## config.mk

```make
export PLATFORM = ihp-sg13g2
export DESIGN_NAME = piso_reg
export DESIGN_NICKNAME = d
export VERILOG_FILES = /design/src/rtl/piso_reg.sv
export SDC_FILE = /design/constraint.sdc
export NUM_CORES = 1
export LEC_CHECK = 0
export ABC_AREA = 1
export ABC_CLOCK_PERIOD_IN_PS = 1950
export BUFFER_PORTS_ARGS = -buffer_cell sg13g2_buf_2
export CAP_MARGIN = 10
export CORE_MARGIN = 30
export CORE_UTILIZATION = 44
export CTS_BUF_LIST = sg13g2_buf_16
export DETAILED_ROUTE_END_ITERATION = 6
export PLACE_DENSITY_LB_ADDON = 0.08
export SYNTH_ARGS = -nofsm -noshare
export SYNTH_HDL_FRONTEND = slang
export SYNTH_SLANG_ARGS = --single-unit
```

## constraint.sdc

```tcl
create_clock -name clk_i -period 1.95 [get_ports clk_i]
set_clock_uncertainty 0.2 [all_clocks]
set_input_delay 0.195 -clock clk_i [delete_from_list [all_inputs] [get_ports clk_i]]
set_output_delay 0.195 -clock clk_i [all_outputs]
set_load 0.005 [all_outputs]
```

## src/rtl/piso_reg.sv

```systemverilog
//==============================================================================
// Module   : piso_reg
// Purpose  : Parallel-in / serial-out shift register. Accepts a DATA_WIDTH word
//            through a valid/ready load handshake. Shifts it out one bit per
//            clock on serial_out_o, qualified by we_o. The bit order
//            (MSB- or LSB-first) is chosen per word. Back-to-back words
//            stream without gaps when a new word is accepted in the cycle
//            that carries the previous frame's last bit.
// Ports    : clk_i          - clock, rising edge
//            arst_n_i       - asynchronous active-low reset
//            parallel_in_i  - word to serialize (sampled on acceptance)
//            load_valid_i   - parallel_in_i / shift_dir_i are valid
//            load_ready_o   - block can accept a word this cycle
//            shift_dir_i    - 1 = MSB first, 0 = LSB first
//            serial_out_o   - current serial bit (0 when we_o = 0)
//            we_o           - serial_out_o carries a valid frame bit
//            last_o         - high with the final bit of a frame
// Options  : PISO_REG_PARITY_EN - when defined, appends one even-parity bit
//            (XOR of the captured word) after the data bits.
// Revision : 1.0 - initial release
//==============================================================================
`timescale 1ns/1ps
`default_nettype none

module piso_reg #(
  parameter int DATA_WIDTH = 32
) (
  input  logic                  clk_i,
  input  logic                  arst_n_i,
  input  logic [DATA_WIDTH-1:0] parallel_in_i,
  input  logic                  load_valid_i,
  output logic                  load_ready_o,
  input  logic                  shift_dir_i,
  output logic                  serial_out_o,
  output logic                  we_o,
  output logic                  last_o
);

`ifdef PISO_REG_PARITY_EN
  localparam int FRAME_LEN = DATA_WIDTH + 1;
`else
  localparam int FRAME_LEN = DATA_WIDTH;
`endif
  localparam int              CNT_W    = $clog2(DATA_WIDTH + 1);
  localparam logic [CNT_W-1:0] CNT_LOAD = CNT_W'(FRAME_LEN - 1);

  typedef enum logic [0:0] {
    ST_IDLE  = 1'b0,
    ST_SHIFT = 1'b1
  } state_e;

  state_e                state_q, state_d;
  logic [DATA_WIDTH-1:0] shift_q, shift_d;
  logic                  dir_q,   dir_d;
  logic [CNT_W-1:0]      cnt_q,   cnt_d;
`ifdef PISO_REG_PARITY_EN
  logic                  parity_q, parity_d;
`endif

  logic                  accept;
  logic                  is_last;
  logic                  data_bit;
  logic [DATA_WIDTH-1:0] shifted;

  // Outputs derive only from registered state; no input reaches them.
  assign is_last      = (state_q == ST_SHIFT) && (cnt_q == '0);
  assign load_ready_o = (state_q == ST_IDLE) || is_last;
  assign accept       = load_valid_i && load_ready_o;

  assign shifted = dir_q ? {shift_q[DATA_WIDTH-2:0], 1'b0}
                         : {1'b0, shift_q[DATA_WIDTH-1:1]};

`ifdef PISO_REG_PARITY_EN
  // The count reaches zero only on the parity slot; data bits use 1..W.
  assign data_bit = (cnt_q == '0) ? parity_q
                                  : (dir_q ? shift_q[DATA_WIDTH-1] : shift_q[0]);
`else
  assign data_bit = dir_q ? shift_q[DATA_WIDTH-1] : shift_q[0];
`endif

  assign we_o         = (state_q == ST_SHIFT);
  assign serial_out_o = we_o && data_bit;
  assign last_o       = is_last;

  always_comb begin
    state_d  = state_q;
    shift_d  = shift_q;
    dir_d    = dir_q;
    cnt_d    = cnt_q;
`ifdef PISO_REG_PARITY_EN
    parity_d = parity_q;
`endif
    case (state_q)
      ST_IDLE: begin
        if (accept) begin
          state_d  = ST_SHIFT;
          shift_d  = parallel_in_i;
          dir_d    = shift_dir_i;
          cnt_d    = CNT_LOAD;
`ifdef PISO_REG_PARITY_EN
          parity_d = ^parallel_in_i;
`endif
        end
      end
      ST_SHIFT: begin
        if (cnt_q == '0) begin
          if (accept) begin
            // Gapless hand-over: the next word starts in the following cycle.
            shift_d  = parallel_in_i;
            dir_d    = shift_dir_i;
            cnt_d    = CNT_LOAD;
`ifdef PISO_REG_PARITY_EN
            parity_d = ^parallel_in_i;
`endif
          end else begin
            state_d = ST_IDLE;
            shift_d = shifted;
          end
        end else begin
          shift_d = shifted;
          cnt_d   = cnt_q - CNT_W'(1);
        end
      end
      default: state_d = ST_IDLE;
    endcase
  end

  always_ff @(posedge clk_i or negedge arst_n_i) begin
    if (!arst_n_i) begin
      state_q  <= ST_IDLE;
      shift_q  <= '0;
      dir_q    <= 1'b0;
      cnt_q    <= '0;
`ifdef PISO_REG_PARITY_EN
      parity_q <= 1'b0;
`endif
    end else begin
      state_q  <= state_d;
      shift_q  <= shift_d;
      dir_q    <= dir_d;
      cnt_q    <= cnt_d;
`ifdef PISO_REG_PARITY_EN
      parity_q <= parity_d;
`endif
    end
  end

endmodule

`default_nettype wire

```

## ihp-sg13g2_excerpts/config.mk

```make
# Some lines of ihp-sg13g2/config.mk
# The design's config.mk overrides what is set with ?=.
export DONT_USE_CELLS += \
sg13g2_lgcp_1 \
sg13g2_sighold \
sg13g2_slgcp_1 \
sg13g2_dfrbp_2
export IO_PLACER_V ?= Metal2
export IO_PLACER_H ?= Metal3
export CORE_MARGIN ?= 17.5
export PLACE_DENSITY ?= 0.65
export MIN_ROUTING_LAYER    ?= Metal2
export MAX_ROUTING_LAYER    ?= Metal5
```

## ihp-sg13g2_excerpts/tech.lef

```lef
# Some lines of ihp-sg13g2/lef/sg13g2_tech.lef
LAYER Metal2
  TYPE ROUTING ;
  DIRECTION VERTICAL ;
  PITCH 0.48 ;
  WIDTH 0.20 ;
END Metal2
LAYER Metal3
  TYPE ROUTING ;
  DIRECTION HORIZONTAL ;
  PITCH 0.42 ;
  WIDTH 0.20 ;
END Metal3
LAYER Metal4
  TYPE ROUTING ;
  DIRECTION VERTICAL ;
  PITCH 0.48 ;
  WIDTH 0.20 ;
END Metal4
LAYER Metal5
  TYPE ROUTING ;
  DIRECTION HORIZONTAL ;
  PITCH 0.42 ;
  WIDTH 0.20 ;
END Metal5
# Some lines of ihp-sg13g2/lef/sg13g2_stdcell.lef
SITE CoreSite
  CLASS CORE ;
  SIZE 0.48 BY 3.78 ;
END CoreSite
```

## ihp-sg13g2_excerpts/setRC.tcl

```tcl
# Some lines of ihp-sg13g2/setRC.tcl
# Resistance in kohm and capacitance in pF, per um of wire. Final timing uses extracted values instead.
set_layer_rc -layer Metal2 -resistance 2.53519E-03 -capacitance 1.69121E-04
set_layer_rc -layer Metal3 -resistance 1.54329E-03 -capacitance 1.82832E-04
set_layer_rc -layer Metal4 -resistance 6.31424E-04 -capacitance 1.66454E-04
set_layer_rc -layer Metal5 -resistance 6.84051E-04 -capacitance 8.57431E-05
set_wire_rc -signal -resistance 2.07259E-03 -capacitance 1.73072E-04
set_wire_rc -clock -resistance 2.48603E-03 -capacitance 1.44812E-04
```

## ihp-sg13g2_excerpts/cells.lib

```liberty
/* Parts of the Liberty data used for synthesis and timing (excerpt, values as in the source). It
   holds, for a selection of cell families, the type with the most instances after synthesis. Some
   cells of the worst setup path after synthesis are included. Some of that path's arcs have their
   delay table, with only the index points near the path's slews and loads. Further tables are
   examples, with their first few index points only. Other cells, attributes and tables are omitted.
   */
/* ihp-sg13g2/lib/sg13g2_stdcell_typ_1p20V_25C.lib */
library (sg13g2_stdcell_typ_1p20V_25C) {
  delay_model : table_lookup;
  capacitive_load_unit (1,pf);
  leakage_power_unit : "1pW";
  time_unit : "1ns";
  voltage_unit : "1V";
  input_threshold_pct_fall : 50;
  input_threshold_pct_rise : 50;
  nom_temperature : 25;
  nom_voltage : 1.2;
  output_threshold_pct_fall : 50;
  output_threshold_pct_rise : 50;
  slew_lower_threshold_pct_fall : 20;
  slew_lower_threshold_pct_rise : 20;
  slew_upper_threshold_pct_fall : 80;
  slew_upper_threshold_pct_rise : 80;
  operating_conditions (sg13g2_stdcell_typ_1p20V_25C) {
    process : 1;
    temperature : 25;
    voltage : 1.2;
  }
  power_lut_template (POWER_7x7ds1) {
    variable_1 : input_transition_time;
    variable_2 : total_output_net_capacitance;
  }
  lu_table_template (TIMING_DELAY_7x7ds1) {
    variable_1 : input_net_transition;
    variable_2 : total_output_net_capacitance;
  }
  power_lut_template (passive_POWER_7x1ds1) {
    variable_1 : input_transition_time;
  }
  cell (sg13g2_buf_4) {
    area : 14.5152;
    pin (X) {
      direction : "output";
      function : "A";
      timing () {
        related_pin : "A";
        timing_sense : positive_unate;
        timing_type : combinational;
        cell_fall (TIMING_DELAY_7x7ds1) {
          index_1 ("0.0186, 0.0966");
          index_2 ("0.001, 0.0936, 0.156");
          values ( \
            "0.0624446, 0.126646, 0.162059", \
            "0.0998451, 0.165055, 0.200625" \
          );
        }
      }
    }
    pin (A) {
      direction : "input";
      capacitance : 0.00370215;
    }
  }
  cell (sg13g2_dfrbpq_1) {
    area : 48.9888;
    cell_leakage_power : 510.516;
    pin (Q) {
      direction : "output";
      function : "IQ";
      timing () {
        related_pin : "CLK";
        timing_sense : non_unate;
        timing_type : rising_edge;
        cell_fall (TIMING_DELAY_7x7ds1) {
          index_1 ("0.0186, 0.0966");
          index_2 ("0.001, 0.0234");
          values ( \
            "0.154285, 0.209118", \
            "0.191894, 0.246853" \
          );
        }
      }
    }
    pin (CLK) {
      direction : "input";
      capacitance : 0.00276968;
      internal_power () {
        rise_power (passive_POWER_7x1ds1) {
          index_1 ("0.0186, 0.0966");
          values ( \
            "0.0110468, 0.0106605" \
          );
        }
      }
    }
    pin (D) {
      direction : "input";
      capacitance : 0.00141962;
    }
    pin (RESET_B) {
      direction : "input";
      capacitance : 0.00508666;
    }
    ff (IQ,IQN) {
      clear : "RESET_B'";
      clocked_on : "CLK";
      next_state : "D";
    }
  }
  cell (sg13g2_inv_1) {
    area : 5.4432;
    cell_leakage_power : 63.0032;
    pin (Y) {
      direction : "output";
      function : "!(A)";
    }
    pin (A) {
      direction : "input";
      capacitance : 0.00286745;
    }
  }
  cell (sg13g2_nand2_1) {
    area : 7.2576;
    cell_leakage_power : 81.2456;
    pin (Y) {
      direction : "output";
      function : "!(A*B)";
      timing () {
        related_pin : "A";
        timing_sense : negative_unate;
        timing_type : combinational;
        cell_fall (TIMING_DELAY_7x7ds1) {
          index_1 ("0.0186, 0.0966");
          index_2 ("0.001, 0.0234");
          values ( \
            "0.0301493, 0.124142", \
            "0.0529312, 0.165599" \
          );
        }
      }
      internal_power () {
        related_pin : "B";
        rise_power (POWER_7x7ds1) {
          index_1 ("0.0186, 0.0966");
          index_2 ("0.001, 0.0234");
          values ( \
            "0.00191815, 0.00206323", \
            "0.00176814, 0.00192937" \
          );
        }
      }
    }
    pin (A) {
      direction : "input";
      capacitance : 0.00288593;
    }
    pin (B) {
      direction : "input";
      capacitance : 0.00297812;
    }
  }
  cell (sg13g2_nand2_2) {
    area : 10.8864;
    pin (Y) {
      direction : "output";
      function : "!(A*B)";
      timing () {
        related_pin : "A";
        timing_sense : negative_unate;
        timing_type : combinational;
        cell_rise (TIMING_DELAY_7x7ds1) {
          index_1 ("0.0186, 0.0966");
          index_2 ("0.001, 0.0468");
          values ( \
            "0.0204448, 0.0866931", \
            "0.0389719, 0.129352" \
          );
        }
      }
    }
    pin (A) {
      direction : "input";
      capacitance : 0.00559162;
    }
    pin (B) {
      direction : "input";
      capacitance : 0.00571313;
    }
  }
  cell (sg13g2_nor3_2) {
    area : 16.3296;
    pin (Y) {
      direction : "output";
      function : "!(A+B+C)";
      timing () {
        related_pin : "A";
        timing_sense : negative_unate;
        timing_type : combinational;
        cell_rise (TIMING_DELAY_7x7ds1) {
          index_1 ("0.0186, 0.0966");
          index_2 ("0.001, 0.0468");
          values ( \
            "0.0698204, 0.274513", \
            "0.0948904, 0.301871" \
          );
        }
      }
    }
    pin (A) {
      direction : "input";
      capacitance : 0.00575969;
    }
    pin (B) {
      direction : "input";
      capacitance : 0.0057518;
    }
    pin (C) {
      direction : "input";
      capacitance : 0.00557185;
    }
  }
}
```

Cells and area after synthesis, for the excerpt's cell types
Instances and area
  nand2_1: count 116, area 841.9 um^2
  inv_1: count 58, area 315.7 um^2
  dfrbpq_1: count 40, area 1959.6 um^2
  nand2_2: count 21, area 228.6 um^2
  buf_4: count 4, area 58.1 um^2
  nor3_2: count 1, area 16.3 um^2
  other types (12): count 137, area 1266.3 um^2
  total: count 377, area 4686.4 um^2

Worst setup path after synthesis, arc by arc
Ideal clock, no wire load.
Start of the path
  path kind: register to register
  launch clock arrival: 0.0000 ns
Arcs
  dfrbpq_1: arc CLK->Q, edge in and out rise->fall, slew at the input 0.0000 ns, load capacitance 0.0178 pF, cell delay 0.1865 ns
  nor3_2: arc A->Y, edge in and out fall->rise, slew at the input 0.0628 ns, load capacitance 0.0144 pF, cell delay 0.1443 ns
  nand4_1: arc A->Y, edge in and out rise->fall, slew at the input 0.1287 ns, load capacitance 0.0148 pF, cell delay 0.2092 ns
  nand2_1: arc A->Y, edge in and out fall->rise, slew at the input 0.2034 ns, load capacitance 0.0039 pF, cell delay 0.0715 ns
  buf_4: arc A->X, edge in and out rise->rise, slew at the input 0.0590 ns, load capacitance 0.0312 pF, cell delay 0.1173 ns
  nand2_2: arc A->Y, edge in and out rise->fall, slew at the input 0.0491 ns, load capacitance 0.0192 pF, cell delay 0.0791 ns
  buf_4: arc A->X, edge in and out fall->fall, slew at the input 0.0721 ns, load capacitance 0.0550 pF, cell delay 0.1260 ns
  nand2_2: arc A->Y, edge in and out fall->rise, slew at the input 0.0567 ns, load capacitance 0.0029 pF, cell delay 0.0328 ns
  nand2_1: arc A->Y, edge in and out rise->fall, slew at the input 0.0288 ns, load capacitance 0.0028 pF, cell delay 0.0410 ns
  nand2_1: arc A->Y, edge in and out fall->rise, slew at the input 0.0318 ns, load capacitance 0.0014 pF, cell delay 0.0275 ns
End of the path
  arrival time: 1.0352 ns
  required time: 1.6325 ns
  slack: 0.5973 ns

==> impl_metrics.ini <==
[power_and_ir_drop]
swShare = 0.144
seq_power_share = 0.525
combPwrFrac = 0.026
power_density_mw_per_mm2 = 376
leakage_nw = 330
p_sw_uw = 301
peakVddDrop_mv = 10.4
power_frac_clock = 0.450
p_int_mw = 1.79

[cts]
cts-resized-gates = 0
cts_buffers = 9
clk_path_buf_depth = 2
clkSinkCount = 40
clk_pin_slew_ns = 0.02
cts_setup_buffers = 0
cts_tree = done
root_buffer = buf_16
htree_levels = 3
postCtsHoldBufs = 0
insertion_delay_ns = 0.16

[timing]
fin_tns_setup_ns = 0
min_period_ns = 1.75
final_max_slew_viol_count = 0
max_freq_mhz = 571
relSlewSlack = 0.904
timing.hold.ws_ns = 0.0248
setup_viol = 0
rsz0062_at_grt = false
drv_fanout = 0
worst_slew_pin_slew_ns = 0.241
period_share = 0.899
hold_viol = 0

[critical_path]
cp_slowest_cell = nand4_1
critPathMaxFanout = 7
cpLargestDelayFamily = simple AND/OR/NAND/NOR gates
path_cells = nor3_2 > nand4_1 > nand2_1 > buf_2 > buf_2 > buf_1 > buf_2
start_kind = register
cpPeakStageDelay_ns = 0.25
worst-path-buf-inv = 4
crit_path_frequent_cell = buf_2
crit_type = register to output port
cp-end-kind = output port
worstPathRequired_ns = 1.55
arrival_ns = 1.36

[placement]
hpwlAfterDp_um = 7460
dp_cells = 435
place.gp.congestion = 0.481
numPortBuffers = 39

[synthesis]
syn_area_per_cell_um2 = 12.4
syn_nets = 413
synth_cell_types = 18
synth_warnings = 1
synth-seq-area-share = 0.418
syn_area_mm2 = 0.00469
synth_seq_cells = 40
synth_cells = 377

[drt]
wl_um = 9360
final_antenna_net_count = 0
route.detailed.drc = 0
vias = 2445
drt_iter0_drc = 112
dr.pass1.iters = 4
wl_per_cell_um = 21.1
via_per_inst = 5.51

[min_path]
hp-class = input port to register

[die]
io_pins = 40
die-width_um = 163
start_util = 0.447
dieHeight_um = 163
tap_cells = 0
rows = 27
core_area_mm2 = 0.0105
dieArea_mm2 = 0.0266

[cells_and_area]
layout_commonest_cell = nand2_1
insertedDiodeCount = 0
instances_no_fill = 444
synthToLayoutAreaGrowth_pct = 18.8
layout-drive-gt1-share = 0.169
fin_util = 0.531
finalNetCount = 482
final_cell_mix = 116 x nand2_1, 58 x inv_1, 43 x buf_2

[global_routing]
grt_pass1_wl_um = 15200
grt_util_all_layers = 0.0499
first_global_vias = 2490
grt_max_degree = 9
grt_overflow = 0
antenna_found_initial = 0

[outcome]
status = complete, no violations

[run]
maxCapViolCount = 0
-- tightest hold or removal path, delay by kind of cell --
kind	cells	cell delay [ns]
buffers and inverters	1	0.06
AND/OR/NAND/NOR	1	0.04
AO/OA/AOI/OAI	1	0.04
-- synthesized netlist by cell type --
cell type  number  share of area
a22oi_1         4         0.0093
nand3_1        35          0.068
buf_2           3         0.0058
o21ai_1        34          0.066
nor2_1          6         0.0093
nand2_2        21          0.049
buf_1          17          0.026
inv_1          58          0.067
a21o_1         14          0.038
nand2b_1        1         0.0019
xnor2_1         1         0.0031
nor2b_1         1         0.0019
nor3_2          1         0.0035
buf_4           4          0.012
a21oi_1        20          0.039
dfrbpq_1       40           0.42
nand4_1         1         0.0023
nand2_1       116           0.18
-- metrics by stage --
stage	setup slack, ns	power (mW)	cell area (µm²)
global route	0.0961	2.14	5570
CTS	0.188	2.11	5570
finish	0.198	2.09	5570
floorplan	0.597	1.12	4690
global placement	0.353	1.16	5160
detailed placement	0.285	1.16	5160
-- cells by family (layout without fill, tap and decap cells) --
group | count (synthesis) | after routing | share of synthesized area
AOI/OAI and AO/OA | 72 | 72 | 0.152
buffers and inverters | 82 | 149 | 0.112
and+or+nand+nor | 182 | 182 | 0.315
DFF | 40 | 40 | 0.418
xor gates and xnor gates | 1 | 1 | 0.00310
-- layout make-up --
type,instances,area (µm²)
Multi-Input combinational cell,255,2200
Fill cell,664,4920
Timing Repair Buffer,82,680
Clock buffer,9,408
Inverter,58,316
Sequential cell,40,1960
-- final timing paths --
check	startpoint	slack, ns	cells past startpoint	endpoint
max	cnt_q[0]	0.20	7	load_ready_o
min	shift_dir_i	0.02	3	dir_q
max reg2reg	cnt_q[0]	0.28	9	shift_q[24]
min reg2reg	cnt_q[5]	0.09	2	cnt_q[5]
max in group asynchronous	arst_n_i	1.00	3	shift_q[11]
min in group asynchronous	arst_n_i	0.07	1	shift_q[24]
-- state kept, by name, summed over array words and instances (netlist names) --
register / count
dir_q: 1
cnt_q: 6
we_o: 1
shift_q: 32
-- routing by layer --
metal / up-vias / wire (µm) / global-route usage
Metal5: - / 4 / 0
Metal2: 1060 / 5020 / 0.125
Metal3: 35 / 4180 / 0.0796
Metal1: 1348 / - / -
Metal4: 2 / 157 / 0
-- power by group through the flow --
stage / logic [mW] / clock network (mW) / registers, mW
floorplan: 0.0126 / 0 / 1.11
global placement: 0.0540 / 0 / 1.11
detailed placement: 0.0543 / 0 / 1.11
CTS: 0.0546 / 0.955 / 1.10
global route: 0.0607 / 0.982 / 1.10
finish: 0.0539 / 0.941 / 1.10
Note: power is estimated with default switching activity, not from simulation.
